**src/rtl/xorpar_pkg.sv**
```systemverilog
// Shared types and constants for the masked-parity frame streamer.
package xorpar_pkg;

    typedef enum logic {
        IDLE = 1'b0,
        ACC  = 1'b1
    } frame_state_t;

    localparam int         DEFAULT_WIDTH = 7;
    localparam logic [6:0] DEFAULT_MASK  = 7'b1101111;

endpackage

```
**src/rtl/masked_xor_reduce.sv**
```systemverilog
// Combinational parity of the data bits selected by MASK; an all-zero mask yields 0.
module masked_xor_reduce
    import xorpar_pkg::*;
#(
    parameter int               WIDTH = DEFAULT_WIDTH,
    parameter logic [WIDTH-1:0] MASK  = DEFAULT_MASK
) (
    input  logic [WIDTH-1:0] data,
    output logic             parity
);

    assign parity = ^(data & MASK);

endmodule

```
**src/rtl/xorpar_stream.sv**
```systemverilog
// Streams words into per-frame masked parity and word count, with a one-deep
// word stage and a one-deep result register under valid/ready handshakes.
module xorpar_stream
    import xorpar_pkg::*;
#(
    parameter int               WIDTH = DEFAULT_WIDTH,
    parameter logic [WIDTH-1:0] MASK  = DEFAULT_MASK,
    parameter int               ODD   = 0,
    parameter int               CNT_W = 8
) (
    input  logic             clk,
    input  logic             rst_n,
    input  logic             in_valid,
    output logic             in_ready,
    input  logic [WIDTH-1:0] in_data,
    input  logic             in_last,
    output logic             out_valid,
    input  logic             out_ready,
    output logic             out_parity,
    output logic [CNT_W-1:0] out_count
);

    localparam logic             ODD_BIT = (ODD != 0);
    localparam logic [CNT_W-1:0] CNT_MAX = '1;

    function automatic logic [CNT_W-1:0] sat_inc(input logic [CNT_W-1:0] v);
        return (v == CNT_MAX) ? v : v + CNT_W'(1);
    endfunction

    logic             word_par;
    logic             s1_valid;
    logic             s1_par;
    logic             s1_last;
    logic             drain;
    logic             accept;

    frame_state_t     state;
    frame_state_t     state_next;
    logic             acc;
    logic             acc_next;
    logic [CNT_W-1:0] cnt;
    logic [CNT_W-1:0] cnt_next;
    logic             frame_acc;
    logic [CNT_W-1:0] frame_cnt;
    logic             out_valid_next;
    logic             out_parity_next;
    logic [CNT_W-1:0] out_count_next;

    masked_xor_reduce #(
        .WIDTH (WIDTH),
        .MASK  (MASK)
    ) u_reduce (
        .data   (in_data),
        .parity (word_par)
    );

    // A last word may only leave stage 1 if the result register is free or being emptied.
    assign drain    = s1_valid && (!s1_last || !out_valid || out_ready);
    assign in_ready = !s1_valid || drain;
    assign accept   = in_valid && in_ready;

    always_ff @(posedge clk or negedge rst_n) begin
        if (!rst_n) begin
            s1_valid <= 1'b0;
            s1_par   <= 1'b0;
            s1_last  <= 1'b0;
        end else if (accept) begin
            s1_valid <= 1'b1;
            s1_par   <= word_par;
            s1_last  <= in_last;
        end else if (drain) begin
            s1_valid <= 1'b0;
        end
    end

    always_ff @(posedge clk or negedge rst_n) begin
        if (!rst_n) begin
            state      <= IDLE;
            acc        <= 1'b0;
            cnt        <= '0;
            out_valid  <= 1'b0;
            out_parity <= 1'b0;
            out_count  <= '0;
        end else begin
            state      <= state_next;
            acc        <= acc_next;
            cnt        <= cnt_next;
            out_valid  <= out_valid_next;
            out_parity <= out_parity_next;
            out_count  <= out_count_next;
        end
    end

    // IDLE means no open frame, so a word arriving there starts from zero.
    always_comb begin
        frame_acc       = (state == ACC) ? acc : 1'b0;
        frame_cnt       = (state == ACC) ? cnt : '0;
        state_next      = state;
        acc_next        = acc;
        cnt_next        = cnt;
        out_valid_next  = out_valid;
        out_parity_next = out_parity;
        out_count_next  = out_count;

        if (out_valid && out_ready) begin
            out_valid_next = 1'b0;
        end

        if (drain) begin
            if (s1_last) begin
                out_valid_next  = 1'b1;
                out_parity_next = frame_acc ^ s1_par ^ ODD_BIT;
                out_count_next  = sat_inc(frame_cnt);
                acc_next        = 1'b0;
                cnt_next        = '0;
                state_next      = IDLE;
            end else begin
                acc_next   = frame_acc ^ s1_par;
                cnt_next   = sat_inc(frame_cnt);
                state_next = ACC;
            end
        end
    end

endmodule
```
**config.mk**
```make
export PLATFORM = asap7
export DESIGN_NAME = xorpar_stream
export DESIGN_NICKNAME = d
export VERILOG_FILES = /design/src/rtl/xorpar_pkg.sv /design/src/rtl/masked_xor_reduce.sv /design/src/rtl/xorpar_stream.sv
export SDC_FILE = /design/constraint.sdc
export NUM_CORES = 1
export LEC_CHECK = 0
export BUFFER_PORTS_ARGS = -buffer_cell BUFx2_ASAP7_75t_R
export CELL_PAD_IN_SITES_DETAIL_PLACEMENT = 1
export CELL_PAD_IN_SITES_GLOBAL_PLACEMENT = 2
export CORE_MARGIN = 1.2
export CORE_UTILIZATION = 41
export CORNER = TC
export DETAILED_ROUTE_END_ITERATION = 8
export PLACE_DENSITY = 0.95
export SLEW_MARGIN = 20
export SYNTH_ARGS = -nofsm -noshare
export SYNTH_HDL_FRONTEND = slang
export SYNTH_SLANG_ARGS = --single-unit
```
**constraint.sdc**
```tcl
# times in ps, capacitances in fF
create_clock -name clk -period 534 [get_ports clk]
set_input_delay 80.1 -clock clk [delete_from_list [all_inputs] [get_ports clk]]
set_output_delay 80.1 -clock clk [all_outputs]
set_load 1 [all_outputs]
```
After elaboration in Yosys (flattened, before gate mapping)
Cells that the tools add are included.
{"block": "classes", "n_addsub": 1, "n_eq_ne": 1, "n_mux": 11, "bitwise_logic": 1, "n_reduce_logical": 12}
{"operator": "$mux 8", "n": 3}
{"operator": "$add 8x1->8 const B", "n": 1}
{"operator": "$eq 8x8->1 const B", "n": 1}
{"operator": "$mux 1", "n": 8}
{"operator": "$reduce_xor 7->1", "n": 1}
{"operator": "$logic_and 1x1->1", "n": 3}
{"operator": "$logic_not 1->1", "n": 3}
{"operator": "$logic_or 1x1->1", "n": 3}
{"operator": "$reduce_and 2->1", "n": 1}
{"operator": "$reduce_bool 2->1", "n": 1}
{"operator": "$xor 1x1->1", "n": 1}
{"block": "word_totals", "regBits": 23, "input_bits": 12, "output_inout_bits": 11, "wordCells": 35}

Logic depth before layout (Yosys ltp)
Gate-level depths: netlist of run 1.
{"block": "logic_depth", "depth_word": 7, "depth_mapped": 6, "mapped_depth_nobuf": 4}

Modules after synthesis
From an unflattened synthesis of run 1, not the netlist that was laid out.
{"block": "unflattened", "cells_unflattened": 128, "area_unflattened_um2": 19.041}
{"mod": "xorpar_stream", "n_inst": 1, "cells_each": 123, "area_each_um2": 18.210, "seq_area_each_um2": 8.719}
{"mod": "masked_xor_reduce", "n_inst": 1, "cells_each": 5, "area_each_um2": 0.831, "seq_area_each_um2": 0.000}

Worst setup path before layout of run 1
OpenSTA, ideal clock, no wires.
{"block": "synth_path", "kind": "register to register", "startpoint": "reg cnt[1]", "endpoint": "reg cnt[0]", "arrival_ps": 232.8, "t_required_ps": 513.1, "path_slack_ps": 280.2, "path_stages_with_launch": 6, "n_path_buf": 1, "cell_sequence": "DFFASRHQNx1 > OR4x1 > BUFx6f > OR3x2 > NAND3x1 > AO32x2"}
{"block": "synth_between", "elab_chain_cells": 4}
{"element": "start: declaration", "line": "xorpar_stream.sv:41", "text": "logic [CNT_W-1:0] cnt;"}
{"element": "start signal: assignment", "line": "xorpar_stream.sv:87", "text": "cnt <= cnt_next;"}
{"element": "$mux 8", "line": "xorpar_stream.sv:97", "text": "frame_cnt = (state == ACC) ? cnt : '0;"}
{"element": "$eq 8x8->1", "line": "xorpar_stream.sv:27", "text": "return (v == CNT_MAX) ? v : v + CNT_W'(1);"}
{"element": "$mux 8", "line": "xorpar_stream.sv:27"}
{"element": "$mux 8", "line": "xorpar_stream.sv:110", "text": "if (s1_last) begin"}
Every way passes these cells.
A chain may end at the register's enable or synchronous reset.

Final worst setup path of run 1
{"block": "layout_path", "startpoint": "reg s1_last", "endpoint": "out in_ready"}
{"block": "layout_between", "elab_chain_cells": 5}
{"element": "start: declaration", "line": "xorpar_stream.sv:33", "text": "logic s1_last;"}
{"element": "start signal: assignment", "line": "xorpar_stream.sv:70", "text": "s1_last <= in_last;"}
{"element": "$logic_not 1->1", "line": "xorpar_stream.sv:58", "text": "assign drain = s1_valid && (!s1_last || !out_valid || out_ready);"}
{"element": "$logic_or 1x1->1 (2 in series)", "line": "xorpar_stream.sv:58"}
{"element": "$logic_and 1x1->1", "line": "xorpar_stream.sv:58"}
{"element": "$logic_or 1x1->1", "line": "xorpar_stream.sv:59", "text": "assign in_ready = !s1_valid || drain;"}
{"element": "end: declaration", "line": "xorpar_stream.sv:14", "text": "output logic in_ready,"}
Every way passes these cells.

==> qor.yml, run 1 <==
die_w_um: 9.22
drtIter0Drc: 37
synth_area_sq_um: 19.1
antennaDiodeCount: 0
crit_start: "s1_last"
clk_latency_ps: 50
period_share_pct: 59.1
tns_ps: 0
vias: 1290
slew_headroom_pct: 61.9
final-seq-area_sq_um: 8.72
via_per_inst: 5.86
track_usage_pct: 5.54
worstPathArrival_ps: 235
grt_overflow: 0
leakagePower_uw: 0.0146
firstDrtPassIters: 2
hold_class: "primary input to async pin"
critPathLaunchType: "flop"
r2r_cells: 4
clk_pin_slew_ps: 41
grt_pass1_wl_um: 611
crit_end: "in_ready"
max_cap_violations: 0
ys_ff_latch: 23
seq_area_frac_synth_pct: 45.7
rsz0062_at_grt: "no"
cp.required_ps: 454
wirelength_um: 358
routedWlPerCell_um: 1.63
r2r-start: "state"
cts_num_sinks: 23
setup.worst_path.class: "flop to output pin"
finalSetupViolations: 0
p_per_area_mw_per_mm2: 5680
vdd_drop_max_mv: 1.37
syn_area_per_cell_sq_um: 0.146
drtAntennaViolNets: 0
die_y_um: 9.22
worst_slack_ps: 219
grt_max_degree: 24
finalHoldViolCount: 0
regToRegSetupSlack_ps: 241
synth.distinct_cells: 25
crit_path_end_kind: "output pin"
wl_m4_um: 35
fin_cells: 220
drv_slew: 0
clock.fmax_ghz: 3.17
numPlacedInstances: 216
area_delta_synth_final_pct: 19.9
fill_cells: 309
finalCriticalPeriod_ps: 315
timing.rr.end: "cnt[0]"
cp_max_fo: 8
worstMarginPinSlew_ps: 122
dpl.hpwl_um: 273
synthCells: 131
hold_buffers: 0
wl_m2_um: 127
port_buffers: 21
die_area_sq_um: 85.0
cts_buffer_depth: 2
grt_pass1_vias: 1333
rows: 24
post-route-util_pct: 52.3
yosys_warnings: 1
m3WireLength_um: 183
cts_tree: "built"
drc_errors: 0
dp_slack_ps: 249
cts_setup_buffers: 0
gp_congestion: 0.493
cts.repair.resized: 0
h-tree-depth: 1
drive_gt1_share_pct: 30.8
cts_made_buffers: 3
cts-root-buf: "BUFx2"
fin_nets: 185
status: "finished clean"
fp.coreArea_sq_um: 43.7
multi_input_area_sq_um: 8.98
clock_skew_ps: 4.71
initial_utilization_pct: 43.6
ios: 23
==> worst max-delay path, cell delays in order (launching register included) <==
cell,delay (ps)
DFFASRHQNx1,93
NOR2x1,36
NAND2x1,29
BUFx2,26
==> sequential cells by signal, summed over array words and instances, names as in the netlist <==
name / count
state: 1
acc: 1
s1_valid: 1
s1_par: 1
out_parity: 1
s1_last: 1
cnt: 8
out_valid: 1
out_count: 8
==> report_power, final <==
part	switching [uW]	internal, uW	leakage (uW)
Combinational	19.1	21.5	0.0103
Clock	16.0	13.7	0.000512
Sequential	8.96	50.7	0.00381
Total	44.1	85.9	0.0146
==> cell usage in the layout, fill, tap and decap left out, drive strengths merged, types with 4 or more instances in the layout <==
master     instances
TIEHI             23
XNOR2              8
OR3                9
AO21               9
DFFASRHQN         23
AND2               4
INV               19
AOI21              6
NOR2               4
BUF               25
OA21               8
NAND2              6
OAI21              6
==> synth_stat cells, drive strengths merged <==
library cell	number	area, sq um
AND2	4	0.350
OR2	2	0.175
XOR2	1	0.160
OA211	2	0.233
OR4	3	0.306
TIEHI	1	0.0437
NAND3	2	0.321
AOI21	6	0.700
DFFASRHQN	23	8.72
OAI22	3	0.437
XNOR2	8	1.28
INV	19	0.831
NAND2	6	0.525
BUF	6	0.510
OAI21	6	0.700
AO32	1	0.131
NOR3	2	0.321
AND4	3	0.306
OA21	8	0.816
AO21	9	0.787
NOR2	4	0.350
OR3	9	0.816
AND3	3	0.262
==> worst min path at each step <==
| stage | startpoint | endpoint | depth (start not counted) |
|---|---|---|---|
| finish | rst_n | cnt[3] | 1 |
| global route | rst_n | cnt[3] | 1 |
| CTS | rst_n | out_parity | 1 |
| detailed placement | out_count[2] | out_count[2] | 1 |
| global placement | out_count[7] | out_count[7] | 1 |
| floorplan | out_count[7] | out_count[7] | 1 |
==> layer usage <==
| metal | global-route usage, % | share of wire (%) | up-vias |
|---|---|---|---|
| M1 | - | - | 495 |
| M2 | 11.0 | 35 | 715 |
| M3 | 11.6 | 51 | 67 |
| M4 | 2.03 | 9.8 | 13 |
| M5 | 2.26 | 3.4 | 0 |
| M6 | 0 | 0 | 0 |
| M7 | 0 | 0 | - |
==> per-stage QoR <==
step	power, uW	instance area, sq um	hold WS (ps)
after floorplan	90.7	20.0	56.0
after global placement	101	22.5	57.9
after detailed placement	102	22.5	58.4
after CTS	131	22.9	37.8
after global routing	136	22.9	39.4
final	130	22.9	36.8
==> cells by family (layout without fill, tap and decap cells) <==
kind of cell    count (synthesis)  after routing  share of synthesized area, %
simple gates                   38             38                          19.6
compound gates                 35             35                          19.9
buf+inv                        25             44                          7.03
flops                          23             23                          45.7
xor+xnor                        9              9                          7.56
other cells                     1             23                         0.229
==> layout make-up <==
class	instances	area share, %
multi-input cells	82	39.2
flip-flops and latches	23	38.1
tie cells	23	4.39
repair buffers	21	6.69
inverters	19	3.63
clock buffers	4	1.85
well taps	48	6.11
No activity file was read; power rests on OpenSTA's default activity.
==> run 2: changes to the inputs <==
- CORE_UTILIZATION: 41 -> 38
- PLACE_DENSITY: 0.95 -> 0.91
- clock period: 534 -> 300 ps (I/O delays scaled with it)
==> run 2 against run 1 <==
Effect of this change: sequential power increased by 74%; highest routed layer unchanged; design area increased by 1.2%; critical path type unchanged; critical endpoint unchanged; worst setup slack got worse by 200 ps; sequential share of layout area decreased by 0.46 points.
==> qor.yml, run 2 (synthesized netlist as in run 1, its figures left out) <==
drtAntennaViolNets: 0
worstPathArrival_ps: 237
port_buffers: 21
crit_start: "s1_last"
cp.required_ps: 255
max_cap_violations: 0
track_usage_pct: 5.38
wirelength_um: 369
ios: 23
clk_pin_slew_ps: 40
routedWlPerCell_um: 1.63
worst_path_max_delay_cell: "DFFASRHQNx1"
area_delta_synth_final_pct: 21.4
hold_class: "primary input to async pin"
die_area_sq_um: 90.0
crit_end: "in_ready"
vias: 1305
combPwrFrac_pct: 34.6
critPathLaunchType: "flop"
finalCriticalPeriod_ps: 282
worstMarginPinSlew_ps: 102
drv_slew: 0
intPower_uw: 144
p_switching_uw: 78.7
final-seq-area_sq_um: 8.72
slew_headroom_pct: 68.0
cp_max_fo: 8
finalSetupViolations: 0
die_w_um: 9.49
cp.depth: 3
p_per_area_mw_per_mm2: 9610
cts_setup_buffers: 0
p_sw_share_pct: 35.3
initial_utilization_pct: 40.3
r2r-start: "state"
drtIter0Drc: 5
via_per_inst: 5.77
cts.repair.resized: 0
h-tree-depth: 1
r2r_cells: 4
firstDrtPassIters: 2
leakagePower_uw: 0.0150
cts_tree: "built"
cts-root-buf: "BUFx2"
dpl.hpwl_um: 284
total_power_uw: 223
rows: 25
fill_cells: 324
final_cell_mix: "25 x BUFx2, 23 x DFFASRHQNx1, 23 x TIEHIx1"
pwr-share-clk_pct: 18.7
multi_input_area_sq_um: 8.98
setup.worst_path.class: "flop to output pin"
post-route-util_pct: 48.9
fin_nets: 189
regToRegSetupSlack_ps: 37
critPathMaxStageDelay_ps: 94
grt_max_degree: 24
drc_errors: 0
finalHoldViolCount: 0
grt_pass1_vias: 1300
fin_cells: 226
cts_buffer_depth: 2
numPlacedInstances: 222
fp.coreArea_sq_um: 47.4
cts_num_sinks: 23
crit_path_end_kind: "output pin"
drive_gt1_share_pct: 32.4
final_common_cell: "BUFx2"
gp_congestion: 0.517
antennaDiodeCount: 0
grt_pass1_wl_um: 609
cts_made_buffers: 3
clock.fmax_ghz: 3.54
timing.rr.end: "cnt[0]"
vdd_drop_max_mv: 1.99
clk_latency_ps: 49
status: "finished clean"
hold_buffers: 0
crit_chain: "NOR2x1 > NAND2x1 > BUFx2"
rsz0062_at_grt: "no"
period_share_pct: 94.1
critical-path-top-delay-family: "flip-flops"
crit_buf_inv: 1
die_y_um: 9.49
tns_ps: 0
clock_skew_ps: 4.79
reg.largest.list: "cnt x8, out_count x8"
pwr-share-seq_pct: 46.7
grt_overflow: 0
-- run 2: worst min path at each step --
stage,from,cells past startpoint,slack [ps],endpoint
after floorplan,rst_n,0,24,acc
after global placement,out_count[7],1,58,out_count[7]
after detailed placement,out_count[2],1,59,out_count[2]
after CTS,rst_n,1,4,out_count[0]
after global routing,rst_n,1,4,out_count[2]
final,rst_n,1,3,out_count[0]
-- run 2: worst reg2reg max path: stages, from the launching register on --
cell         delay, ps
DFFASRHQNx1         93
OR3x2               50
OR3x2               47
NAND3x1             26
AO32x2              30
-- run 2: metal layers --
layer | GRT usage (%) | vias to the layer above | wire, um
M2 | 11.0 | 737 | 141
M5 | 1.52 | 0 | 7
M1 | - | 503 | -
M3 | 11.5 | 54 | 192
M7 | 0 | - | 0
M4 | 1.96 | 11 | 28
M6 | 0 | 0 | 0
-- run 2: power groups by stage --
stage	Combinational [uW]	Clock [uW]	Sequential (uW)
floorplan	57.1	0	104
CTS	78.1	42.3	104
global placement	76.8	0	106
global route	82.3	44.8	105
detailed placement	77.9	0	107
finish	77.0	41.6	104
-- run 2: cell type report --
type | count | area share [%]
Clock buffer | 4 | 1.26
Inverter | 19 | 3.59
Multi-Input combinational cell | 82 | 38.8
Sequential cell | 23 | 37.6
Tap cell | 50 | 6.29
Tie cell | 23 | 4.34
Timing Repair Buffer | 25 | 8.12
-- run 2: per-stage QoR --
stage	hold slack (ps)	worst slack, ps	area, sq um
3_5_place_dp	58.8	44.3	22.9
5_1_grt	3.74	4.90	23.2
2_1_floorplan	23.8	46.2	20.0
3_3_place_gp	57.7	47.5	22.9
4_1_cts	3.88	16.8	23.2
6_report	2.84	17.6	23.2
